## config.mk

```make
export PLATFORM = ihp-sg13g2
export DESIGN_NAME = es8psk_rx_framer_flat
export DESIGN_NICKNAME = d
export VERILOG_FILES = /design/src/rtl/es8psk_rx_framer_if.sv /design/src/rtl/es8psk_rx_framer.sv /design/src/flat_wrapper.sv
export SDC_FILE = /design/constraint.sdc
export NUM_CORES = 1
export LEC_CHECK = 0
export BUFFER_PORTS_ARGS = -buffer_cell sg13g2_buf_2
export CAP_MARGIN = 10
export CORE_MARGIN = 35
export CORE_UTILIZATION = 59
export DETAILED_ROUTE_END_ITERATION = 8
export PLACE_DENSITY = 0.8
export SLEW_MARGIN = 40
export SYNTH_ARGS = -nofsm -noshare
export SYNTH_HDL_FRONTEND = slang
export SYNTH_SLANG_ARGS = --single-unit
```

## constraint.sdc

```tcl
create_clock -name clk -period 5.2 [get_ports clk]
set_input_delay 0.26 -clock clk [delete_from_list [all_inputs] [get_ports clk]]
set_output_delay 0.26 -clock clk [all_outputs]
set_load 0.01 [all_outputs]
```

## src/rtl/es8psk_rx_framer_if.sv

```systemverilog
// Message and byte-stream bundle between the 8PSK decoder/host and the rx framer.
// Latency: none (wires only).
// Backpressure: out_ready from the consumer stalls the byte stream; the message side has none.
// Ports (signals):
//   data_8psk_rx[203:0], ena_data_rx, fail_data : decoded message and its strobe/fail flag
//   out_byte[7:0], out_valid, out_ready, out_first, out_last, out_fail : byte stream
// Modports: master = decoder/host environment, slave = framer.
interface es8psk_rx_framer_if;
  logic [203:0] data_8psk_rx;
  logic         ena_data_rx;
  logic         fail_data;
  logic [7:0]   out_byte;
  logic         out_valid;
  logic         out_ready;
  logic         out_first;
  logic         out_last;
  logic         out_fail;

  modport master (
    output data_8psk_rx, ena_data_rx, fail_data, out_ready,
    input  out_byte, out_valid, out_first, out_last, out_fail
  );

  modport slave (
    input  data_8psk_rx, ena_data_rx, fail_data, out_ready,
    output out_byte, out_valid, out_first, out_last, out_fail
  );
endinterface

```

## src/rtl/es8psk_rx_framer.sv

```systemverilog
// Buffers decoded 204-bit 8PSK messages in a message FIFO and streams each one out as 26 bytes.
// Latency: strobe at t -> fifo_level=1 at t+1 -> first byte valid at t+2; one dead cycle between messages.
// Backpressure: out_ready stalls the byte stream (outputs held); a full FIFO drops new messages and pulses overflow.
// Ports:
//   clk, reset         : decimated receiver clock, async active-high reset (release synchronised here)
//   bus (slave)        : message in (data_8psk_rx/ena_data_rx/fail_data), byte stream out
//   drop_failed        : discard messages flagged fail_data
//   overflow           : one-cycle pulse when a message is lost to a full FIFO
//   fifo_level         : messages waiting in the FIFO (output stage excluded)
//   cnt_good/fail/drop : statistics, live only when ES8PSK_RX_STATS_EN is defined, else tied to 0
module es8psk_rx_framer #(
  parameter int  DEPTH  = 4,
  parameter int  W_DATA = 204,
  localparam int LW     = $clog2(DEPTH) + 1
) (
  input  logic                     clk,
  input  logic                     reset,
  es8psk_rx_framer_if.slave        bus,
  input  logic                     drop_failed,
  output logic                     overflow,
  output logic [LW-1:0]            fifo_level,
  output logic [15:0]              cnt_good,
  output logic [15:0]              cnt_fail,
  output logic [15:0]              cnt_drop
);

  localparam int              PW       = $clog2(DEPTH);
  localparam int              NBYTE    = 26;
  localparam logic [LW-1:0]   DEPTH_L  = LW'(DEPTH);
  localparam logic [4:0]      LAST_IDX = 5'(NBYTE - 1);

  generate
    if (W_DATA != 204) begin : g_bad_width
      $error("es8psk_rx_framer: W_DATA must be 204");
    end
    if (DEPTH < 2 || (DEPTH & (DEPTH - 1)) != 0) begin : g_bad_depth
      $error("es8psk_rx_framer: DEPTH must be a power of 2 and >= 2");
    end
  endgenerate

  // Reset asserts asynchronously but is released on a clock edge.
  logic [1:0] rst_sync_q;
  logic       rst_int;

  always_ff @(posedge clk or posedge reset) begin
    if (reset) rst_sync_q <= 2'b11;
    else       rst_sync_q <= {rst_sync_q[0], 1'b0};
  end

  assign rst_int = rst_sync_q[1];

  typedef enum logic {IDLE, SEND} state_t;

  // ---------------- message FIFO: entry = {fail, data}
  logic [W_DATA:0] mem_q [DEPTH];
  logic [PW-1:0]   wr_ptr_q, rd_ptr_q;
  logic [LW-1:0]   level_q, level_d;
  logic            ovf_q;
  logic            wr_req, wr_acc, pop;
  logic [W_DATA:0] head;
  state_t          state_q;

  assign pop    = (state_q == IDLE) && (level_q != '0);
  assign wr_req = bus.ena_data_rx && !(bus.fail_data && drop_failed);
  // A full FIFO still accepts when the output stage pops in the same cycle.
  assign wr_acc = wr_req && ((level_q < DEPTH_L) || pop);
  assign head   = mem_q[rd_ptr_q];

  always_comb begin
    level_d = level_q;
    case ({wr_acc, pop})
      2'b10:   level_d = level_q + LW'(1);
      2'b01:   level_d = level_q - LW'(1);
      default: level_d = level_q;
    endcase
  end

  always_ff @(posedge clk) begin
    if (wr_acc) mem_q[wr_ptr_q] <= {bus.fail_data, bus.data_8psk_rx};
  end

  always_ff @(posedge clk or posedge rst_int) begin
    if (rst_int) begin
      wr_ptr_q <= '0;
      rd_ptr_q <= '0;
      level_q  <= '0;
      ovf_q    <= 1'b0;
    end else begin
      if (wr_acc) wr_ptr_q <= wr_ptr_q + PW'(1);
      if (pop)    rd_ptr_q <= rd_ptr_q + PW'(1);
      level_q <= level_d;
      ovf_q   <= wr_req && !wr_acc;
    end
  end

  assign overflow   = ovf_q;
  assign fifo_level = level_q;

  // ---------------- output stage
  // sh_q holds {data, 4'b0}; the current byte is always its top 8 bits, so
  // shifting left by a byte per beat yields bytes 0..24 MSB first and then
  // {data[3:0], 4'b0000} as byte 25.
  logic [W_DATA+3:0] sh_q;
  logic [4:0]        idx_q;
  logic              vld_q, first_q, last_q, fail_q;

  always_ff @(posedge clk or posedge rst_int) begin
    if (rst_int) begin
      state_q <= IDLE;
      sh_q    <= '0;
      idx_q   <= '0;
      vld_q   <= 1'b0;
      first_q <= 1'b0;
      last_q  <= 1'b0;
      fail_q  <= 1'b0;
    end else begin
      case (state_q)
        IDLE: begin
          if (pop) begin
            sh_q    <= {head[W_DATA-1:0], 4'b0000};
            fail_q  <= head[W_DATA];
            idx_q   <= '0;
            vld_q   <= 1'b1;
            first_q <= 1'b1;
            last_q  <= 1'b0;
            state_q <= SEND;
          end
        end
        SEND: begin
          if (bus.out_ready) begin
            if (idx_q == LAST_IDX) begin
              vld_q   <= 1'b0;
              first_q <= 1'b0;
              last_q  <= 1'b0;
              fail_q  <= 1'b0;
              state_q <= IDLE;
            end else begin
              idx_q   <= idx_q + 5'd1;
              sh_q    <= {sh_q[W_DATA-5:0], 8'h00};
              first_q <= 1'b0;
              last_q  <= (idx_q == LAST_IDX - 5'd1);
            end
          end
        end
      endcase
    end
  end

  assign bus.out_byte  = sh_q[W_DATA+3 -: 8];
  assign bus.out_valid = vld_q;
  assign bus.out_first = first_q;
  assign bus.out_last  = last_q;
  assign bus.out_fail  = fail_q;

  // ---------------- statistics
`ifdef ES8PSK_RX_STATS_EN
  logic [15:0] good_q, failc_q, drop_q;
  logic        good_inc, fail_inc, drop_inc;

  assign good_inc = wr_acc && !bus.fail_data;
  assign fail_inc = bus.ena_data_rx && bus.fail_data;
  // Both drop_failed discards and overflow losses count as drops.
  assign drop_inc = bus.ena_data_rx && !wr_acc;

  always_ff @(posedge clk or posedge rst_int) begin
    if (rst_int) begin
      good_q  <= '0;
      failc_q <= '0;
      drop_q  <= '0;
    end else begin
      if (good_inc && good_q  != 16'hFFFF) good_q  <= good_q  + 16'd1;
      if (fail_inc && failc_q != 16'hFFFF) failc_q <= failc_q + 16'd1;
      if (drop_inc && drop_q  != 16'hFFFF) drop_q  <= drop_q  + 16'd1;
    end
  end

  assign cnt_good = good_q;
  assign cnt_fail = failc_q;
  assign cnt_drop = drop_q;
`else
  assign cnt_good = 16'd0;
  assign cnt_fail = 16'd0;
  assign cnt_drop = 16'd0;
`endif

endmodule

```

## src/flat_wrapper.sv

```systemverilog
// flat-port wrapper written by rule: the top's interface ports become plain ports
module es8psk_rx_framer_flat 
#(
  parameter int  DEPTH  = 4,
  parameter int  W_DATA = 204,
  localparam int LW     = $clog2(DEPTH) + 1
)
  (clk, reset, drop_failed, overflow, fifo_level, cnt_good, cnt_fail, cnt_drop, bus_data_8psk_rx, bus_ena_data_rx, bus_fail_data, bus_out_ready, bus_out_byte, bus_out_valid, bus_out_first, bus_out_last, bus_out_fail);
  es8psk_rx_framer_if bus_i ();
  input  logic clk;
  input  logic reset;
  input  logic drop_failed;
  output logic overflow;
  output logic [LW-1:0] fifo_level;
  output logic [15:0] cnt_good;
  output logic [15:0] cnt_fail;
  output logic [15:0] cnt_drop;
  input wire logic [$bits(bus_i.data_8psk_rx)-1:0] bus_data_8psk_rx;
  input wire logic [$bits(bus_i.ena_data_rx)-1:0] bus_ena_data_rx;
  input wire logic [$bits(bus_i.fail_data)-1:0] bus_fail_data;
  input wire logic [$bits(bus_i.out_ready)-1:0] bus_out_ready;
  output wire logic [$bits(bus_i.out_byte)-1:0] bus_out_byte;
  output wire logic [$bits(bus_i.out_valid)-1:0] bus_out_valid;
  output wire logic [$bits(bus_i.out_first)-1:0] bus_out_first;
  output wire logic [$bits(bus_i.out_last)-1:0] bus_out_last;
  output wire logic [$bits(bus_i.out_fail)-1:0] bus_out_fail;
  assign bus_i.data_8psk_rx = bus_data_8psk_rx;
  assign bus_i.ena_data_rx = bus_ena_data_rx;
  assign bus_i.fail_data = bus_fail_data;
  assign bus_i.out_ready = bus_out_ready;
  assign bus_out_byte = bus_i.out_byte;
  assign bus_out_valid = bus_i.out_valid;
  assign bus_out_first = bus_i.out_first;
  assign bus_out_last = bus_i.out_last;
  assign bus_out_fail = bus_i.out_fail;
  es8psk_rx_framer #(.DEPTH(DEPTH), .W_DATA(W_DATA)) u_core (.clk(clk), .reset(reset), .bus(bus_i), .drop_failed(drop_failed), .overflow(overflow), .fifo_level(fifo_level), .cnt_good(cnt_good), .cnt_fail(cnt_fail), .cnt_drop(cnt_drop));
endmodule
```

==> results.toml, run 1 <==
[outcome]
outcome = "finished with violations"
violations = "fanout limit"

[route]
via_per_inst = 5.98
wl_um = 151000
drc = 0
dr.pass1.iters = 5
postRouteAntennaNets = 0
drtIter0Drc = 1389
wl_per_cell_um = 33.8
via_count = 26800

[timing]
hold_violations = 0
layout_min_cycle_time_ns = 2.43
rsz0062_at_grt = "no"
fmax_ghz = 0.411
maxSlewViolCount = 0
worstMarginPinSlew_ns = 0.437
clock_skew_ns = 0.0126
setup-tns-final_ns = 0
drv_fanout = 1
holdWs_ns = 0.0772
setup_viol = 0
maxSlewHeadroom_pct = 82.6
finalCritPeriodShare_pct = 46.8

[critical_path]
worstSetupPathType = "flop to flop"
rr_endpoint = "u_core.mem_q[1][54]"
crit_path_max_fanout = 8
cp-start-kind = "flop"
cp.arrival_ns = 2.71
r2r_slack_ns = 2.77
crit_required_ns = 5.48
r2r-start = "u_core.state_q"
worstSetupEndpointType = "flop"
reg2regPathDepth = 9

[die]
num_tap_cells = 0
rows = 99
start_util_pct = 59.7
io_pins = 274
core_area_um2 = 141000
die_w_um = 448
die-height_um = 448
dieArea_um2 = 201000

[power_and_ir_drop]
p_total_w = 0.0271
p_comb_share_pct = 17.4
switchingPower_w = 0.00500
leakagePower_nw = 3330
p_int_w = 0.0221
power_switching_share_pct = 18.5
p_clk_share_pct = 28.0
power_density_nw_per_um2 = 268
pwr-share-seq_pct = 54.6
ir_worst_vdd_uv = 5000

[cts]
hold_buffers = 31
cts_buffers = 180
clock_sinks = 1044
root_buffer = "buf_16"
htreeDepth = 5
clock_latency_ns = 0.40
cts.clk_slew.worst_paths_ns = 0.02
cts_setup_buffers = 0
cts_tree = "built"
cts_max_path_buffers = 4
ctsResizeCount = 0

[global_routing]
grt_max_degree = 17
grtUsageTotal_pct = 9.49
grt_overflow = 0
grt_pass1_wl_um = 226000
first_global_vias = 29300
antenna_found_initial = 3

[synth]
synth.yosys.seq_area_share_pct = 60.6
synth.largest_area_cell = "dfrbpq_1"
ys_ff_latch = 1044
yosysWarnings = 1
synthTopCellsByArea = "dfrbpq_1 61%, mux2_1 18%, mux4_1 9.3%, a221oi_1 3.3%, buf_8 2.0%"
post_synth_num_cell_types = 36
synth_area_per_cell_um2 = 27.6
syn_area_um2 = 84400
synth_top_area_share_pct = 60.6
synthFlopType = "dfrbpq_1"
synth_cells = 3054
ys_top_cells_by_count = "1,044 x dfrbpq_1, 822 x mux2_1, 212 x inv_1"
yosys.cell_count.top_type = "dfrbpq_1"

[min_path]
hp-class = "input port to flop"
hold_end = "u_core.mem_q[1][72]"
min_from = "bus_data_8psk_rx[72]"
hold_depth = 2

[placement]
gp_congestion = 0.534
hpwl_um = 115000
port_buffers = 225

[final_layout]
utilization_pct = 71.4
syn_to_final_growth_pct = 19.6
nets = 4688
final_layout_size_suffix_gt1_share_pct = 9.40
fill_cells = 5443

[job]
cap_violations = 0
==> sequential cells by signal (all words and copies together) (netlist names) <==
name and count:
u_core.state_q 1, u_core.idx_q 5, u_core.bus.out_fail 1, u_core.rd_ptr_q 2, u_core.bus.out_valid 1, u_core.overflow 1, u_core.bus.out_last 1, u_core.bus.out_first 1
u_core.rst_sync_q 2, u_core.sh_q 204, u_core.wr_ptr_q 2, u_core.mem_q 820, u_core.fifo_level 3
==> placed cells by master, fill, tap and decap left out, types with 2 or more instances in the layout <==
master and instances:
buf_16 183, inv_1 212, xnor2_1 6, or3_1 2
buf_2 230, a21oi_1 5, mux2_1 822, a221oi_1 194
and4_1 3, nor2b_1 2, nor2_1 199, nand3_1 12
buf_1 336, antennanp 2, nand4_1 4, nor3_1 2
tiehi 821, nor2b_2 2, mux4_1 205, dlygate4sd3_1 94
dfrbpq_1 1044, and2_1 11, a21o_1 8, nor2_2 2
or2_1 4, o21ai_1 10, tielo 48, a22oi_1 2
nand2_1 9
==> worst max-delay path, stage by stage (launching register included) <==
cell,delay (ns)
dfrbpq_1,0.22
nand2_1,0.08
nand4_1,0.25
nor2_2,0.37
buf_2,0.25
buf_2,0.17
buf_1,0.23
buf_1,0.26
buf_1,0.27
mux2_1,0.22
==> per-stage QoR <==
| stage | setup slack, ns | std cells | area (um2) |
|---|---|---|---|
| 5_1_grt | 2.55 | 4482 | 101000 |
| 2_1_floorplan | 1.09 | 3921 | 90700 |
| 3_3_place_gp | 2.62 | 4202 | 91100 |
| 6_report | 2.77 | 4482 | 101000 |
| 4_1_cts | 2.76 | 4417 | 99900 |
| 3_5_place_dp | 2.52 | 4202 | 91100 |
==> kinds of logic after synthesis <==
logic type | count (synthesis) | synth area share [%]
DFF | 1044 | 60.6
muxes | 1027 | 26.9
buffers and inverters | 497 | 6.31
and+or+nand+nor | 259 | 2.43
AOI/OAI and AO/OA | 219 | 3.64
xor gates and xnor gates | 6 | 0.103
other | 2 | 0.0172
==> final cells by class <==
type	instances	area [um2]	share of cell area [%]
Clock buffer	183	8300	8.22
Multi-Input combinational cell	1511	27900	27.7
Sequential cell	1044	51100	50.7
Tie cell	869	6310	6.25
Timing Repair Buffer	660	6060	6.00
Antenna cell	2	10.9	0.0108
Inverter	212	1150	1.14
Clock inverter	1	10.9	0.0108
==> worst max-delay path by stage <==
stage	startpoint	to	cells after the start
6_report	u_core.state_q	u_core.mem_q[1][54]	9
5_1_grt	u_core.state_q	u_core.mem_q[1][54]	9
4_1_cts	u_core.state_q	u_core.mem_q[1][54]	9
3_5_place_dp	drop_failed	u_core.mem_q[1][54]	10
3_3_place_gp	drop_failed	u_core.mem_q[1][73]	10
2_1_floorplan	u_core.rst_sync_q[1]	u_core.bus.out_fail	0
==> routing by layer <==
| layer | up-vias | wire length, um | track usage, % |
|---|---|---|---|
| Metal1 | 14100 | - | - |
| Metal2 | 12300 | 80600 | 22.7 |
| Metal3 | 289 | 68700 | 15.7 |
| Metal4 | 6 | 2190 | 0.0797 |
| Metal5 | - | 34 | 0 |
==> power by group through the flow <==
| stage | sequential (W) | combinational, W | clock (W) |
|---|---|---|---|
| floorplan | 0.0146 | 0.00377 | 0 |
| global placement | 0.0148 | 0.00455 | 0 |
| detailed placement | 0.0149 | 0.00462 | 0 |
| CTS | 0.0148 | 0.00469 | 0.00760 |
| global route | 0.0149 | 0.00506 | 0.00789 |
| finish | 0.0148 | 0.00472 | 0.00757 |
No activity file was read; power rests on OpenSTA's default activity.
==> run 2, diff against run 1 <==
--- a/config.mk
+++ b/config.mk
@@ -8,9 +8,9 @@
 export BUFFER_PORTS_ARGS = -buffer_cell sg13g2_buf_2
 export CAP_MARGIN = 10
 export CORE_MARGIN = 35
-export CORE_UTILIZATION = 59
+export CORE_UTILIZATION = 54
 export DETAILED_ROUTE_END_ITERATION = 8
-export PLACE_DENSITY = 0.8
+export PLACE_DENSITY = 0.77
 export SLEW_MARGIN = 40
 export SYNTH_ARGS = -nofsm -noshare
 export SYNTH_HDL_FRONTEND = slang
==> constraint.sdc (replaced) <==
create_clock -name clk -period 2.1 [get_ports clk]
set_input_delay 0.105 -clock clk [delete_from_list [all_inputs] [get_ports clk]]
set_output_delay 0.105 -clock clk [all_outputs]
set_load 0.01 [all_outputs]
==> results.toml, run 2 (same netlist as run 1, synthesis figures left out) <==
[outcome]
outcome = "finished with violations"
violations = "fanout limit"

[cts]
cts_tree = "built"
cts_buffers = 180
clock_latency_ns = 0.41
cts.clk_slew.worst_paths_ns = 0.02
clock_sinks = 1044
htreeDepth = 5
root_buffer = "buf_16"
cts_max_path_buffers = 4
cts_setup_buffers = 0

[min_path]
min_from = "u_core.rst_sync_q[0]"
hold_end = "u_core.rst_sync_q[1]"
hp-class = "flop to flop"
hold_depth = 0

[global_routing]
grt_pass1_wl_um = 233000
use_metal2_pct = 22.4
grtUsageTotal_pct = 9.14
first_global_vias = 30400
grt.metal3_usage_pct = 14.7
grt_max_degree = 17
use_metal4_pct = 0.158
grt-busiest-layer = "Metal2"
grt_overflow = 0
antenna_found_initial = 0

[timing]
maxSlewHeadroom_pct = 83.3
drv_fanout = 1
worstMarginPinSlew_ns = 0.418
hold_violations = 0
finalCritPeriodShare_pct = 82.2
layout_min_cycle_time_ns = 1.73
setup_viol = 0
fmax_ghz = 0.579
rsz0062_at_grt = "no"
maxSlewViolCount = 0
worst_slack_ns = 0.374
clock_skew_ns = 0.0143

[final_layout]
mostFrequentLayoutCells = "1,043 x dfrbpq_1, 822 x mux2_1, 821 x tiehi"
utilization_pct = 67.4
largest_register_ff_count = 820
nets = 4870
top_register = "u_core.mem_q"
reg_top3 = "u_core.mem_q x820, u_core.sh_q x204, u_core.idx_q x5"
syn_to_final_growth_pct = 22.9
final_layout_size_suffix_gt1_share_pct = 11.0
final_cells = 4662
n_antenna_cell = 0
mostFrequentLayoutCell = "dfrbpq_1"

[critical_path]
cp_top_family = "buffers and inverters"
rr_endpoint = "u_core.sh_q[129]"
worstSetupEndpointType = "flop"
crit_top_cell = "buf_2"
cp-start-kind = "input port"
crit_chain = "dlygate4sd3_1 > buf_2 > nand2_1 > nand4_1 > nor2_2 > buf_8 > buf_2 > buf_1 > mux2_1"
cpPeakStageDelay_ns = 0.36
crit_buf_inv = 5
cp_slowest_cell = "dlygate4sd3_1"
r2r_slack_ns = 0.44
worstSetupPathType = "input port to flop"
reg2regPathDepth = 7
cp.arrival_ns = 2.01
crit_path_max_fanout = 7
crit_required_ns = 2.39
r2r-start = "u_core.idx_q[3]"

[placement]
pre_cts_ws_ns = 0.394
gp_congestion = 0.528
dp.cells = 4270
hpwl_um = 117000
port_buffers = 225

[route]
via_per_inst = 5.92
drtIter0Drc = 1335
wl_per_cell_um = 33.5
drc = 0
dr.pass1.iters = 4
wl_um = 156000
postRouteAntennaNets = 0
via_count = 27600

[power_and_ir_drop]
p_total_w = 0.0674
ir_worst_vdd_uv = 6850
leakagePower_nw = 4000
power_density_nw_per_um2 = 650

[die]
rows = 103
num_tap_cells = 0
start_util_pct = 54.9
dieArea_um2 = 217000
io_pins = 274
die_w_um = 465
die-height_um = 465
core_area_um2 = 154000

[job]
cap_violations = 0
-- run 2: cell count changes in the layout (fill, tap and decap cells not counted) --
cell           previous run  this run
buf_1                   336       311
buf_4                     0        16
dfrbpq_2                  0         1
buf_2                   230       294
dlygate4sd3_1            94       208
antennanp                 2         0
dfrbpq_1               1044      1043
buf_8                     0        13
-- run 2: area by class of cell --
class	count	area [um2]
clock buffer	183	8300
inverter	212	1150
clock inverter	1	10.9
sequential	1044	51100
tie	869	6310
multi-input combinational	1511	27900
timing repair buffer	842	8860
fill	6231	50100
-- run 2: how the worst max path moves through the flow --
stage | startpoint | to | slack [ns] | cells past startpoint
CTS | u_core.idx_q[3] | u_core.sh_q[129] | 0.41 | 7
finish | bus_fail_data | u_core.mem_q[1][91] | 0.37 | 9
global placement | bus_fail_data | u_core.mem_q[1][24] | 0.43 | 8
floorplan | u_core.rst_sync_q[1] | u_core.bus.out_fail | -0.17 | 0
global route | u_core.idx_q[3] | u_core.sh_q[129] | 0.32 | 7
detailed placement | bus_fail_data | u_core.mem_q[1][29] | 0.39 | 8
-- run 2: repair_timing --
action                    4_1_cts  5_1_grt
hold buffers                  208        0
hold endpoints to repair      833        0
resized for setup               0        0
-- run 2: per-layer routing --
metal | vias up | wire [um]
Metal2 | 12800 | 84900
Metal5 | - | 0
Metal3 | 311 | 69000
Metal1 | 14500 | -
Metal4 | 0 | 2360
-- run 2: report_power, final --
group | switching (W) | internal, W | total [W]
Clock | 0.00612 | 0.0127 | 0.0188
Combinational | 0.00464 | 0.00735 | 0.0120
Sequential | 0.00180 | 0.0348 | 0.0366
Total | 0.0126 | 0.0548 | 0.0674
-- run 2: metrics by stage --
stage                     TNS [ns]  hold slack, ns  instance area, um2
after floorplan             -38.74           0.184               90700
after global placement           0           0.188               92000
after detailed placement         0           0.189               92000
after CTS                        0           0.137              104000
after global routing             0           0.169              104000
final                            0           0.196              104000
